`src/rtl/fight_pkg.sv`:
```
// Shared definitions for the fight match controller: command one-hots, FSM
// state and round-result encodings, KO threshold and validation helpers.
package fight_pkg;

  localparam logic [5:0] CMD_MOVE_RIGHT = 6'b100000;
  localparam logic [5:0] CMD_MOVE_LEFT  = 6'b010000;
  localparam logic [5:0] CMD_WAIT       = 6'b001000;
  localparam logic [5:0] CMD_JUMP       = 6'b000100;
  localparam logic [5:0] CMD_KICK       = 6'b000010;
  localparam logic [5:0] CMD_PUNCH      = 6'b000001;
  localparam logic [5:0] CMD_NONE       = 6'b000000;

  typedef enum logic [2:0] {
    ST_IDLE       = 3'd0,
    ST_COUNTDOWN  = 3'd1,
    ST_FIGHT      = 3'd2,
    ST_ROUND_END  = 3'd3,
    ST_MATCH_OVER = 3'd4
  } fight_state_e;

  typedef enum logic [1:0] {
    RES_NONE  = 2'd0,
    RES_LEFT  = 2'd1,
    RES_RIGHT = 2'd2,
    RES_DRAW  = 2'd3
  } fight_result_e;

  // Health 6 and 7 are the wrap of a 3-bit health going below zero.
  localparam logic [2:0] KO_THRESHOLD = 3'd6;

  function automatic logic [5:0] valid_cmd(input logic [5:0] raw);
    return $onehot(raw) ? raw : CMD_NONE;
  endfunction

  function automatic logic is_ko(input logic [2:0] health);
    return (health == 3'd0) || (health >= KO_THRESHOLD);
  endfunction

endpackage

```
`src/rtl/fight_tick_div.sv`:
```
// Action-tick divider: counts 0..TICK_DIV-1 while enabled, held at 0 otherwise.
module fight_tick_div #(
  parameter int TICK_DIV = 8
) (
  input  logic clk,
  input  logic rst,
  input  logic clr,
  input  logic en,
  output logic tick
);
  import fight_pkg::*;

  localparam int CW = $clog2(TICK_DIV);
  localparam logic [CW-1:0] LAST = CW'(TICK_DIV - 1);

  logic [CW-1:0] cnt_r;

  // Free-running modulo counter, restarted by reset, clear or disable.
  always_ff @(posedge clk) begin
    if (rst || clr || !en) begin
      cnt_r <= '0;
    end else if (cnt_r == LAST) begin
      cnt_r <= '0;
    end else begin
      cnt_r <= cnt_r + 1'b1;
    end
  end

  assign tick = en && (cnt_r == LAST);

endmodule

```
`src/rtl/fight_match_controller.sv`:
```
// Match sequencer: ticks, command gating, round timer, KO/timeout and scoring.
// Optional INPUT_HOLD_EN builds per-player capture registers for presses between ticks.
module fight_match_controller #(
  parameter int TICK_DIV        = 8,
  parameter int ROUND_TICKS     = 60,
  parameter int COUNTDOWN_TICKS = 3,
  parameter int ROUND_END_TICKS = 2,
  parameter int WINS_TO_MATCH   = 2
) (
  input  logic       clk,
  input  logic       rst,
  input  logic       start,
  input  logic [5:0] left_raw,
  input  logic [5:0] right_raw,
  input  logic [2:0] left_health,
  input  logic [2:0] right_health,
  output logic [5:0] left_cmd,
  output logic [5:0] right_cmd,
  output logic       player_rst_n,
  output logic [2:0] state,
  output logic [7:0] round_timer,
  output logic [1:0] round_result,
  output logic [1:0] left_score,
  output logic [1:0] right_score,
  output logic [1:0] match_winner
);
  import fight_pkg::*;

  localparam logic [7:0] TIMER_LOAD = 8'(ROUND_TICKS);
  localparam logic [7:0] CD_LAST    = 8'(COUNTDOWN_TICKS - 1);
  localparam logic [7:0] RE_LAST    = 8'(ROUND_END_TICKS - 1);
  localparam logic [1:0] WIN_SCORE  = 2'(WINS_TO_MATCH);

  fight_state_e  state_r;
  fight_result_e result_r, winner_r, end_res_s;
  logic [7:0]    timer_r, phase_r;
  logic [1:0]    left_score_r, right_score_r;
  logic          prn_r, tick_s, div_clr_s, div_en_s, issue_s, end_s;
  logic [5:0]    left_valid_s, right_valid_s, left_sel_s, right_sel_s;

  assign div_clr_s = start && ((state_r == ST_IDLE) || (state_r == ST_MATCH_OVER));
  assign div_en_s  = (state_r != ST_IDLE);

  fight_tick_div #(.TICK_DIV(TICK_DIV)) u_tick_div (
    .clk  (clk),
    .rst  (rst),
    .clr  (div_clr_s),
    .en   (div_en_s),
    .tick (tick_s)
  );

  assign left_valid_s  = valid_cmd(left_raw);
  assign right_valid_s = valid_cmd(right_raw);
  assign issue_s = !rst && (state_r == ST_FIGHT) && tick_s && (timer_r != 8'd0);

`ifdef INPUT_HOLD_EN
  logic [5:0] left_cap_r, right_cap_r;

  // Remember the latest valid press of the tick window; cleared on every tick.
  always_ff @(posedge clk) begin
    if (rst || (state_r != ST_FIGHT) || tick_s) begin
      left_cap_r  <= CMD_NONE;
      right_cap_r <= CMD_NONE;
    end else begin
      if (left_valid_s != CMD_NONE) left_cap_r <= left_valid_s;
      if (right_valid_s != CMD_NONE) right_cap_r <= right_valid_s;
    end
  end

  assign left_sel_s  = (left_valid_s != CMD_NONE) ? left_valid_s : left_cap_r;
  assign right_sel_s = (right_valid_s != CMD_NONE) ? right_valid_s : right_cap_r;
`else
  assign left_sel_s  = left_valid_s;
  assign right_sel_s = right_valid_s;
`endif

  // Players sample the command on the edge after the tick, so it is driven in the tick cycle.
  assign left_cmd  = issue_s ? left_sel_s : CMD_NONE;
  assign right_cmd = issue_s ? right_sel_s : CMD_NONE;

  // Round-end decision: KO outranks timeout, double KO is a draw.
  always_comb begin
    end_s     = 1'b0;
    end_res_s = RES_NONE;
    if (is_ko(left_health) && is_ko(right_health)) begin
      end_s     = 1'b1;
      end_res_s = RES_DRAW;
    end else if (is_ko(left_health)) begin
      end_s     = 1'b1;
      end_res_s = RES_RIGHT;
    end else if (is_ko(right_health)) begin
      end_s     = 1'b1;
      end_res_s = RES_LEFT;
    end else if (tick_s && (timer_r == 8'd0)) begin
      end_s = 1'b1;
      if (left_health > right_health) begin
        end_res_s = RES_LEFT;
      end else if (right_health > left_health) begin
        end_res_s = RES_RIGHT;
      end else begin
        end_res_s = RES_DRAW;
      end
    end else begin
      end_s     = 1'b0;
      end_res_s = RES_NONE;
    end
  end

  // Match FSM with timer, phase tick counter, scoring and registered outputs.
  always_ff @(posedge clk) begin
    if (rst) begin
      state_r       <= ST_IDLE;
      timer_r       <= 8'd0;
      phase_r       <= 8'd0;
      result_r      <= RES_NONE;
      winner_r      <= RES_NONE;
      left_score_r  <= 2'd0;
      right_score_r <= 2'd0;
      prn_r         <= 1'b0;
    end else begin
      case (state_r)
        ST_IDLE, ST_MATCH_OVER: begin
          if (start) begin
            state_r       <= ST_COUNTDOWN;
            left_score_r  <= 2'd0;
            right_score_r <= 2'd0;
            winner_r      <= RES_NONE;
            result_r      <= RES_NONE;
            phase_r       <= 8'd0;
            prn_r         <= 1'b0;
          end
        end
        ST_COUNTDOWN: begin
          timer_r  <= TIMER_LOAD;
          result_r <= RES_NONE;
          prn_r    <= 1'b0;
          if (tick_s) begin
            if (phase_r == CD_LAST) begin
              phase_r <= 8'd0;
              state_r <= ST_FIGHT;
              prn_r   <= 1'b1;
            end else begin
              phase_r <= phase_r + 8'd1;
            end
          end
        end
        ST_FIGHT: begin
          if (issue_s) timer_r <= timer_r - 8'd1;
          if (end_s) begin
            result_r <= end_res_s;
            if (end_res_s == RES_LEFT) left_score_r <= left_score_r + 2'd1;
            if (end_res_s == RES_RIGHT) right_score_r <= right_score_r + 2'd1;
            state_r <= ST_ROUND_END;
            phase_r <= 8'd0;
          end
        end
        ST_ROUND_END: begin
          if (tick_s) begin
            if (phase_r == RE_LAST) begin
              phase_r <= 8'd0;
              prn_r   <= 1'b0;
              if ((left_score_r == WIN_SCORE) || (right_score_r == WIN_SCORE)) begin
                state_r  <= ST_MATCH_OVER;
                winner_r <= (left_score_r == WIN_SCORE) ? RES_LEFT : RES_RIGHT;
              end else begin
                state_r <= ST_COUNTDOWN;
              end
            end else begin
              phase_r <= phase_r + 8'd1;
            end
          end
        end
        default: begin
          state_r <= ST_IDLE;
          prn_r   <= 1'b0;
        end
      endcase
    end
  end

  assign player_rst_n = prn_r;
  assign state        = state_r;
  assign round_timer  = timer_r;
  assign round_result = result_r;
  assign left_score   = left_score_r;
  assign right_score  = right_score_r;
  assign match_winner = winner_r;

endmodule

```
`config.mk`:
```
export PLATFORM = asap7
export DESIGN_NAME = fight_match_controller
export DESIGN_NICKNAME = d
export VERILOG_FILES = /design/src/rtl/fight_pkg.sv /design/src/rtl/fight_tick_div.sv /design/src/rtl/fight_match_controller.sv
export SDC_FILE = /design/constraint.sdc
export NUM_CORES = 1
export LEC_CHECK = 0
export BUFFER_PORTS_ARGS = -buffer_cell BUFx2_ASAP7_75t_R
export CAP_MARGIN = 20
export CELL_PAD_IN_SITES_DETAIL_PLACEMENT = 1
export CELL_PAD_IN_SITES_GLOBAL_PLACEMENT = 1
export CORE_UTILIZATION = 38
export CORNER = TC
export DETAILED_ROUTE_END_ITERATION = 8
export PLACE_DENSITY_LB_ADDON = 0.25
export SLEW_MARGIN = 20
export SYNTH_ARGS = -nofsm -noshare
export SYNTH_HDL_FRONTEND = slang
export SYNTH_SLANG_ARGS = --single-unit
```
`constraint.sdc`:
```
# times in ps, capacitances in fF
create_clock -name clk -period 290 [get_ports clk]
set_input_delay 29 -clock clk [delete_from_list [all_inputs] [get_ports clk]]
set_output_delay 29 -clock clk [all_outputs]
set_load 1 [all_outputs]
```
==> impl_metrics.ini, run 1 <==
[yosys]
yosys_warnings = 1
synthesis.nets = 295
synth_top_area_share = 0.283
syn_area_per_cell_um2 = 0.118
seq_area_frac_synth = 0.283
synth_area_um2 = 32.0
yosysTopAreaCell = DFFHQNx1
syn_inst = 272
synth_cell_types = 39
synth-seq-cells = 31
yosys-top-cells-area = DFFHQNx1, AND2x2, AO21x1

[die]
die-area_um2 = 125
die_x_um = 11.2
initial_core_util = 0.393
core_area_um2 = 81.3
io_pins = 53
die_y_um = 11.2
row_count = 33

[setup_path]
slowest_stage = DFFHQNx1
cp.arrival_ps = 284
slowest_delay_ps = 61
worstPathMaxFanout = 5
path_class = flip-flop to output pin
crit_chain = AND4x1 > NAND2x1 > AND4x2 > AND3x4 > AND2x2 > BUFx2
startpoint_type = flip-flop
crit-reg2reg-launch = state[1]
worstPathRequired_ps = 261
r2r_cells = 9
critPathLaunch = round_timer[4]
endpoint_kind = output pin

[clock_tree]
clk_pin_slew_ps = 33
clock_path_buffers = 2
clk_latency_ps = 52
numCtsBuffers = 5
numClockSinks = 31
cts_root_buffer = BUFx2
h-tree-depth = 2
cts_tree = done
cts_hold_buffers = 0

[sta]
rsz0062_at_grt = true
hold-worst-slack_ps = 19.5
hold_viol_final = 0
finClkSkew_ps = 5.14
timing_worst_slew_pin_value_ps = 70.7
fmax_mhz = 3200
finalSetupViolCount = 16
slew-limit-headroom = 0.779
finalCritPeriodShare = 1.08
min_period_ps = 313
finalWorstSetupSlack_ps = -22.7
slew_violations = 0

[detailed_routing]
dr.pass1.iters = 4
viasPerCell = 6.52
dr.max_layer_used = M5
wirelength_um = 760
wl_m2_um = 303
drt-initial-drc-count = 76
m4_length_um = 39
antenna_left = 0
wl_per_cell_um = 1.77
wl_m3_um = 377
drc = 0
vias = 2795

[placed_design]
gp_congestion = 0.546
dp.cells = 408
post_dp_cell_area_um2 = 39.3
io_buffers = 52
pre_cts_slack_ps = -3.56
place_hpwl_um = 581

[global_route]
grt_pass1_wl_um = 1250
grt_usage = 0.0760
grt_pass1_vias = 2786
globalRouteOverflowTotal = 0
grt_max_degree = 18

[min_path]
hold_path_startpoint = rst
min_path_type = primary input to flip-flop
hold_depth = 3

[cells_and_area]
insertedDiodeCount = 0
final_area_um2 = 42.3
n_fill_cell = 615
final_util = 0.521
final_cell_mix = BUFx2, INVx1, BUFx3
stdcell_count = 429
synthToLayoutAreaGrowth_pct = 32.4
drive_gt1_frac = 0.479
fin_nets = 385
final_common_cell = BUFx2

[power]
combinationalPowerShare = 0.469
p_sw_uw = 174
leakage_uw = 0.0420
power_density_mw_per_mm2 = 11900
p_int_uw = 329
p_seq_frac = 0.310
peakVddDrop_v = 0.00325
power.share.clock = 0.220
p_sw_frac = 0.346

[run_status]
status = finished with violations
violations = negative setup slack

[flow_run]
cap_viol_max_count = 0
per-layer routing:
metal | vias up | GRT usage
M1 | 1120 | -
M2 | 1504 | 0.164
M3 | 123 | 0.159
M4 | 48 | 0.0205
M5 | 0 | 0.0256
M6 | 0 | 0
M7 | - | 0
critical path, delay by kind of cell, from the launching register on:
kind          cells  cell delay (ps)
flops             1               61
buf+inv           1               18
simple gates      5              151
cell families after synthesis:
logic type               Yosys count  share of synthesized area
AO/OA/AOI/OAI                     66                      0.231
flip-flops                        31                      0.283
adder cells (fa/ha/maj)            2                     0.0128
XOR/XNOR                           7                     0.0356
AND/OR/NAND/NOR                  123                      0.364
buffers and inverters             43                     0.0743
final timing paths:
| kind | to | slack, ps |
|---|---|---|
| worst max-delay path | right_cmd[4] | -23 |
| worst min register to register | phase_r[4] | 60 |
| worst min-delay path | state[1] | 20 |
| worst max register to register | phase_r[1] | -11 |
power by group through the flow:
stage	clock network (uW)	logic (uW)	registers (uW)
floorplan	0	156	165
global placement	0	208	161
detailed placement	0	210	161
CTS	112	223	156
global route	117	247	157
finish	111	236	156
repair_timing:
| item | 4_1_cts | 5_1_grt |
|---|---|---|
| setup buffers | 7 | 5 |
| cloned | 1 | 0 |
| pin swaps | 10 | 18 |
| endpoints found under the hold margin | 0 | 0 |
| resized for setup | 11 | 5 |
| endpoints found under the setup margin | 17 | 27 |
per-stage QoR:
step / TNS (ps) / power (uW)
finish: -243 / 503
global route: -413 / 521
detailed placement: -4.10 / 371
CTS: -212 / 491
floorplan: 0 / 321
global placement: -1.69 / 370
final cells by class:
| class | count | area (um2) | share of cell area |
|---|---|---|---|
| Sequential cell | 31 | 9.05 | 0.214 |
| Timing Repair Buffer | 90 | 7.44 | 0.176 |
| Multi-Input combinational cell | 199 | 21.3 | 0.504 |
| Tap cell | 66 | 1.92 | 0.0455 |
| Clock buffer | 8 | 1.04 | 0.0245 |
| Inverter | 35 | 1.55 | 0.0365 |
state kept, by name, summed over array words and instances (netlist names):
register,count
phase_r,8
round_timer,8
state,3
u_tick_div.cnt_r,3
left_score,2
match_winner,2
right_score,2
round_result,2
player_rst_n,1
synthesized netlist by cell type:
cell type,number
AOI21x1,14
OR3x1,13
NAND2x1,17
OA31x2,1
AND4x1,11
XOR2x1,1
INVx2,1
FAx1,2
OAI21x1,4
BUFx6f,3
BUFx2,3
AOI221x1,1
AO21x1,20
NAND3x1,2
NOR3x1,3
BUFx3,2
AND4x2,1
AO33x2,1
NAND2x2,1
OR2x2,9
AND3x1,17
AND2x2,25
AO22x1,2
AND2x4,1
XNOR2x2,5
XOR2x2,1
OR3x2,1
AO32x1,2
OR4x1,7
OA33x2,1
OA211x2,6
NOR2x1,12
AO21x2,1
INVx1,34
AOI22x1,1
OA21x2,10
DFFHQNx1,31
AOI211x1,2
AND5x1,3
Power figures use the tool's default switching activity.
==> inputs of run 2 (changes only) <==
- CORE_UTILIZATION: 38 -> 46
- clock period: 290 -> 360 ps (I/O delays scaled with it)
==> run 2 against run 1 <==
The run now ends clean. Final cell count down 8.6%. Die area down 14%. Register-to-register slack better by 63 ps. Critical endpoint is now left_cmd[3].
==> impl_metrics.ini, run 2 (synthesis gave the netlist of run 1 again) <==
[power]
p_total_uw = 345
peakVddDrop_v = 0.00228
combinationalPowerShare = 0.425
p_sw_uw = 127
p_int_uw = 218
power_density_mw_per_mm2 = 9020
p_seq_frac = 0.384
power.share.clock = 0.192
leakage_uw = 0.0352
p_sw_frac = 0.368

[die]
die-area_um2 = 107
core_area_um2 = 66.9
initial_core_util = 0.478
io_pins = 53
row_count = 30
die_x_um = 10.3
die_y_um = 10.3

[clock_tree]
clk_pin_slew_ps = 32
cts_root_buffer = BUFx2
clock_path_buffers = 2
numClockSinks = 31
clk_latency_ps = 51
cts_tree = done
cts_hold_buffers = 0
h-tree-depth = 2
numCtsBuffers = 5

[sta]
hold_viol_final = 0
rsz0062_at_grt = false
finalSetupTns_ps = 0
finClkSkew_ps = 5.29
fmax_mhz = 2880
slew_violations = 0
finalCritPeriodShare = 0.964
finalWorstSetupSlack_ps = 12.8
min_period_ps = 347
finalSetupViolCount = 0
timing_worst_slew_pin_value_ps = 75.6
hold-worst-slack_ps = 28.4
slew-limit-headroom = 0.764

[detailed_routing]
vias = 2651
drc = 0
drt-initial-drc-count = 72
antenna_left = 0
dr.pass1.iters = 3
viasPerCell = 6.76
wirelength_um = 711
wl_per_cell_um = 1.81

[setup_path]
critical_path_buf_inv_count = 1
r2r_slack_ps = 52
startpoint_type = flip-flop
endpoint_kind = output pin
path_class = flip-flop to output pin
worstPathRequired_ps = 324
crit_chain = NOR3x1 > AND4x2 > AND3x1 > AND2x2 > BUFx2
slowest_delay_ps = 78
slowest_stage = DFFHQNx2
worstPathMaxFanout = 9
crit-reg2reg-launch = u_tick_div.cnt_r[0]
cp.arrival_ps = 311
crit_family = simple AND/OR/NAND/NOR gates
critPathLaunch = u_tick_div.cnt_r[0]
r2r_cells = 6
r2r_end = right_score[1]

[flow_run]
cap_viol_max_count = 0

[run_status]
status = finished clean

[placed_design]
pre_cts_slack_ps = 52.3
io_buffers = 52
post_dp_cell_area_um2 = 37.2
place_hpwl_um = 575
gp_congestion = 0.542

[cells_and_area]
drive_gt1_frac = 0.410
final_area_um2 = 38.2
final_cell_mix = BUFx2, INVx1, DFFHQNx1
fin_nets = 355
insertedDiodeCount = 0
synthToLayoutAreaGrowth_pct = 19.5
final_common_cell = BUFx2

[min_path]
hold_path_startpoint = rst
min_path_type = primary input to flip-flop
hold_depth = 3
worstHoldEndpoint = round_timer[5]

[global_route]
grt_pass1_wl_um = 1150
globalRouteOverflowTotal = 0
grt_pass1_vias = 2612
grt_usage = 0.0816
grt_max_degree = 18
-- run 2: cell types whose count changed in the layout (fill, tap and decap cells not counted), moves of 2 or more --
| cell | before | now |
|---|---|---|
| BUFx3 | 32 | 9 |
| AND3x1 | 14 | 17 |
| AND3x4 | 2 | 0 |
| BUFx4f | 3 | 1 |
| BUFx6f | 5 | 0 |
-- run 2: power groups by stage --
stage	combinational (uW)	sequential (uW)	clock [uW]
5_1_grt	153	133	69.7
3_3_place_gp	144	136	0
2_1_floorplan	124	132	0
4_1_cts	146	132	66.2
3_5_place_dp	146	136	0
6_report	146	132	66.1
-- run 2: final cells by class --
| class | instances | area, um2 |
|---|---|---|
| Fill cell | 536 | 28.7 |
| Multi-Input combinational cell | 198 | 20.6 |
| Sequential cell | 31 | 9.07 |
| Timing Repair Buffer | 61 | 4.58 |
| Tap cell | 60 | 1.75 |
| Inverter | 35 | 1.55 |
| Clock buffer | 7 | 0.685 |
-- run 2: metal layers --
metal  global-route usage  routed length [um]  up-vias
M1                      -                   -     1058
M2                  0.171                 264     1414
M3                  0.167                 350      135
M4                 0.0247                  57       44
M5                 0.0339                  39        0
M6                      0                   0        0
M7                      0                   0        -
-- run 2: metrics by stage --
| stage | cells | util |
|---|---|---|
| floorplan | 272 | - |
| global placement | 382 | 0.556 |
| detailed placement | 382 | 0.556 |
| CTS | 389 | 0.567 |
| global route | 392 | 0.571 |
| finish | 392 | 0.571 |
-- run 2: how the worst max path moves through the flow --
stage                           endpoint  slack [ps]  cells after the start
final                        left_cmd[3]          13                      5
after global routing         left_cmd[1]           1                      5
after CTS                    left_cmd[3]           9                      5
after detailed placement     left_cmd[3]          52                      8
after global placement    right_score[0]          54                      6
after floorplan           right_score[0]          66                      8
-- run 2: timing repair --
action,in CTS,in global routing
resized for setup,2,1
endpoints found under the setup margin,10,10
hold endpoints to repair,0,0
pin swaps,0,1
setup buffers,0,3
-- run 2: worst register-to-register path, delay by kind of cell (launching register included) --
kind / cells / stage delay [ps]
AOI/OAI and AO/OA: 1 / 47
DFF: 1 / 78
and+or+nand+nor: 5 / 174
==> inputs of run 3 (changes only) <==
- BUFFER_PORTS_ARGS: -buffer_cell BUFx2_ASAP7_75t_R -> -buffer_cell BUFx3_ASAP7_75t_R
- clock period: 360 -> 405 ps (I/O delays scaled with it)
==> run 3 against run 2 <==
Count of clock-buffer cells in the layout grew 1. Via count shrank 0.79%. Global-route usage grew 0.12 points. Register-to-register slack gained 27 ps. Critical endpoint is now left_cmd[0].
==> impl_metrics.ini, run 3 (synthesis gave the netlist of run 1 again) <==
[setup_path]
worstPathRequired_ps = 365
cp.arrival_ps = 331
worstPathMaxFanout = 13
slowest_stage = DFFHQNx1
worst-path-stages = 5
endpoint_kind = output pin
crit_family = simple AND/OR/NAND/NOR gates
crit_chain = NOR2x1 > AND4x1 > AND3x1 > AND2x2 > BUFx3
endpoint = left_cmd[0]
critPathLaunch = state[1]
crit-reg2reg-launch = state[1]
r2r_cells = 6
path_class = flip-flop to output pin
startpoint_type = flip-flop
critical_path_buf_inv_count = 1
r2r_end = right_score[0]
slowest_delay_ps = 95
r2r_slack_ps = 80

[placed_design]
gp_congestion = 0.542
post_dp_cell_area_um2 = 37.8
place_hpwl_um = 581
io_buffers = 52

[clock_tree]
cts_root_buffer = BUFx2
cts_tree = done
cts_setup_buffers = 0
clock_path_buffers = 2
clk_pin_slew_ps = 31
numCtsBuffers = 5
numClockSinks = 31
cts_hold_buffers = 0
post_cts_resized = 0
clk_latency_ps = 52
h-tree-depth = 2

[die]
core_area_um2 = 66.9
io_pins = 53
initial_core_util = 0.478
die_x_um = 10.3
die_y_um = 10.3
die-area_um2 = 107
row_count = 30

[power]
leakage_uw = 0.0367
peakVddDrop_v = 0.00183
p_seq_frac = 0.384
p_sw_uw = 113
power_density_mw_per_mm2 = 7940
p_int_uw = 192
p_sw_frac = 0.370
power.share.clock = 0.183
combinationalPowerShare = 0.433

[sta]
finalSetupViolCount = 0
hold-worst-slack_ps = 16.5
hold_viol_final = 0
rsz0062_at_grt = false
finClkSkew_ps = 5.05
slew-limit-headroom = 0.672
finalCritPeriodShare = 0.917
min_period_ps = 371
slew_violations = 0
fmax_mhz = 2690
finalSetupTns_ps = 0
timing_worst_slew_pin_value_ps = 105

[cells_and_area]
insertedDiodeCount = 0
final_area_um2 = 38.5
final_cell_mix = BUFx3, INVx1, DFFHQNx1
synthToLayoutAreaGrowth_pct = 20.3
drive_gt1_frac = 0.393
fin_nets = 350
final_common_cell = BUFx3
final_util = 0.575

[detailed_routing]
drt-initial-drc-count = 38
m4_length_um = 48
antenna_left = 0
viasPerCell = 6.78
wl_m3_um = 349
wl_m2_um = 269
wirelength_um = 710
wl_per_cell_um = 1.83
drc = 0
vias = 2630
dr.max_layer_used = M5
dr.pass1.iters = 2

[global_route]
grt_pass1_wl_um = 1180
globalRouteOverflowTotal = 0
grt_usage = 0.0828
grt_max_degree = 18
grt_pass1_vias = 2623

[min_path]
min_path_type = primary input to flip-flop
hold_depth = 2
hold_path_startpoint = rst

[run_status]
status = finished clean

[flow_run]
cap_viol_max_count = 0
[run 3: cell count changes in the layout (fill, tap and decap cells not counted), sizes merged]
cell  previous run  this run
BUF             68        64
[run 3: routing by layer]
layer  up-vias  track usage
M7           -            0
M6           0            0
M5           0       0.0374
M4          51       0.0251
M3         141        0.166
M2        1389        0.175
M1        1049            -
[run 3: how the worst min path moves through the flow]
| stage | to | slack (ps) |
|---|---|---|
| 3_5_place_dp | round_timer[7] | 59 |
| 6_report | phase_r[3] | 17 |
| 3_3_place_gp | round_timer[7] | 59 |
| 5_1_grt | phase_r[3] | 14 |
| 2_1_floorplan | round_timer[7] | 56 |
| 4_1_cts | phase_r[5] | 17 |
[run 3: final cells by class]
type	instances	area, um2
inverters	35	1.55
flip-flops and latches	31	9.04
well taps	60	1.75
fillers	521	28.5
multi-input cells	198	20.6
repair buffers	56	4.90
clock buffers	8	0.671
[run 3: through the flow]
step,setup slack [ps],power (uW),cells
finish,33.7,305,388
CTS,33.4,306,388
detailed placement,85.4,253,380
global route,22.6,315,388
global placement,91.0,252,380
floorplan,111,228,272
[run 3: power groups by stage]
stage	sequential, uW	clock, uW	combinational [uW]
final	117	55.8	132
after global routing	118	59.0	138
after CTS	117	55.9	132
after detailed placement	121	0	132
after global placement	121	0	131
after floorplan	118	0	110
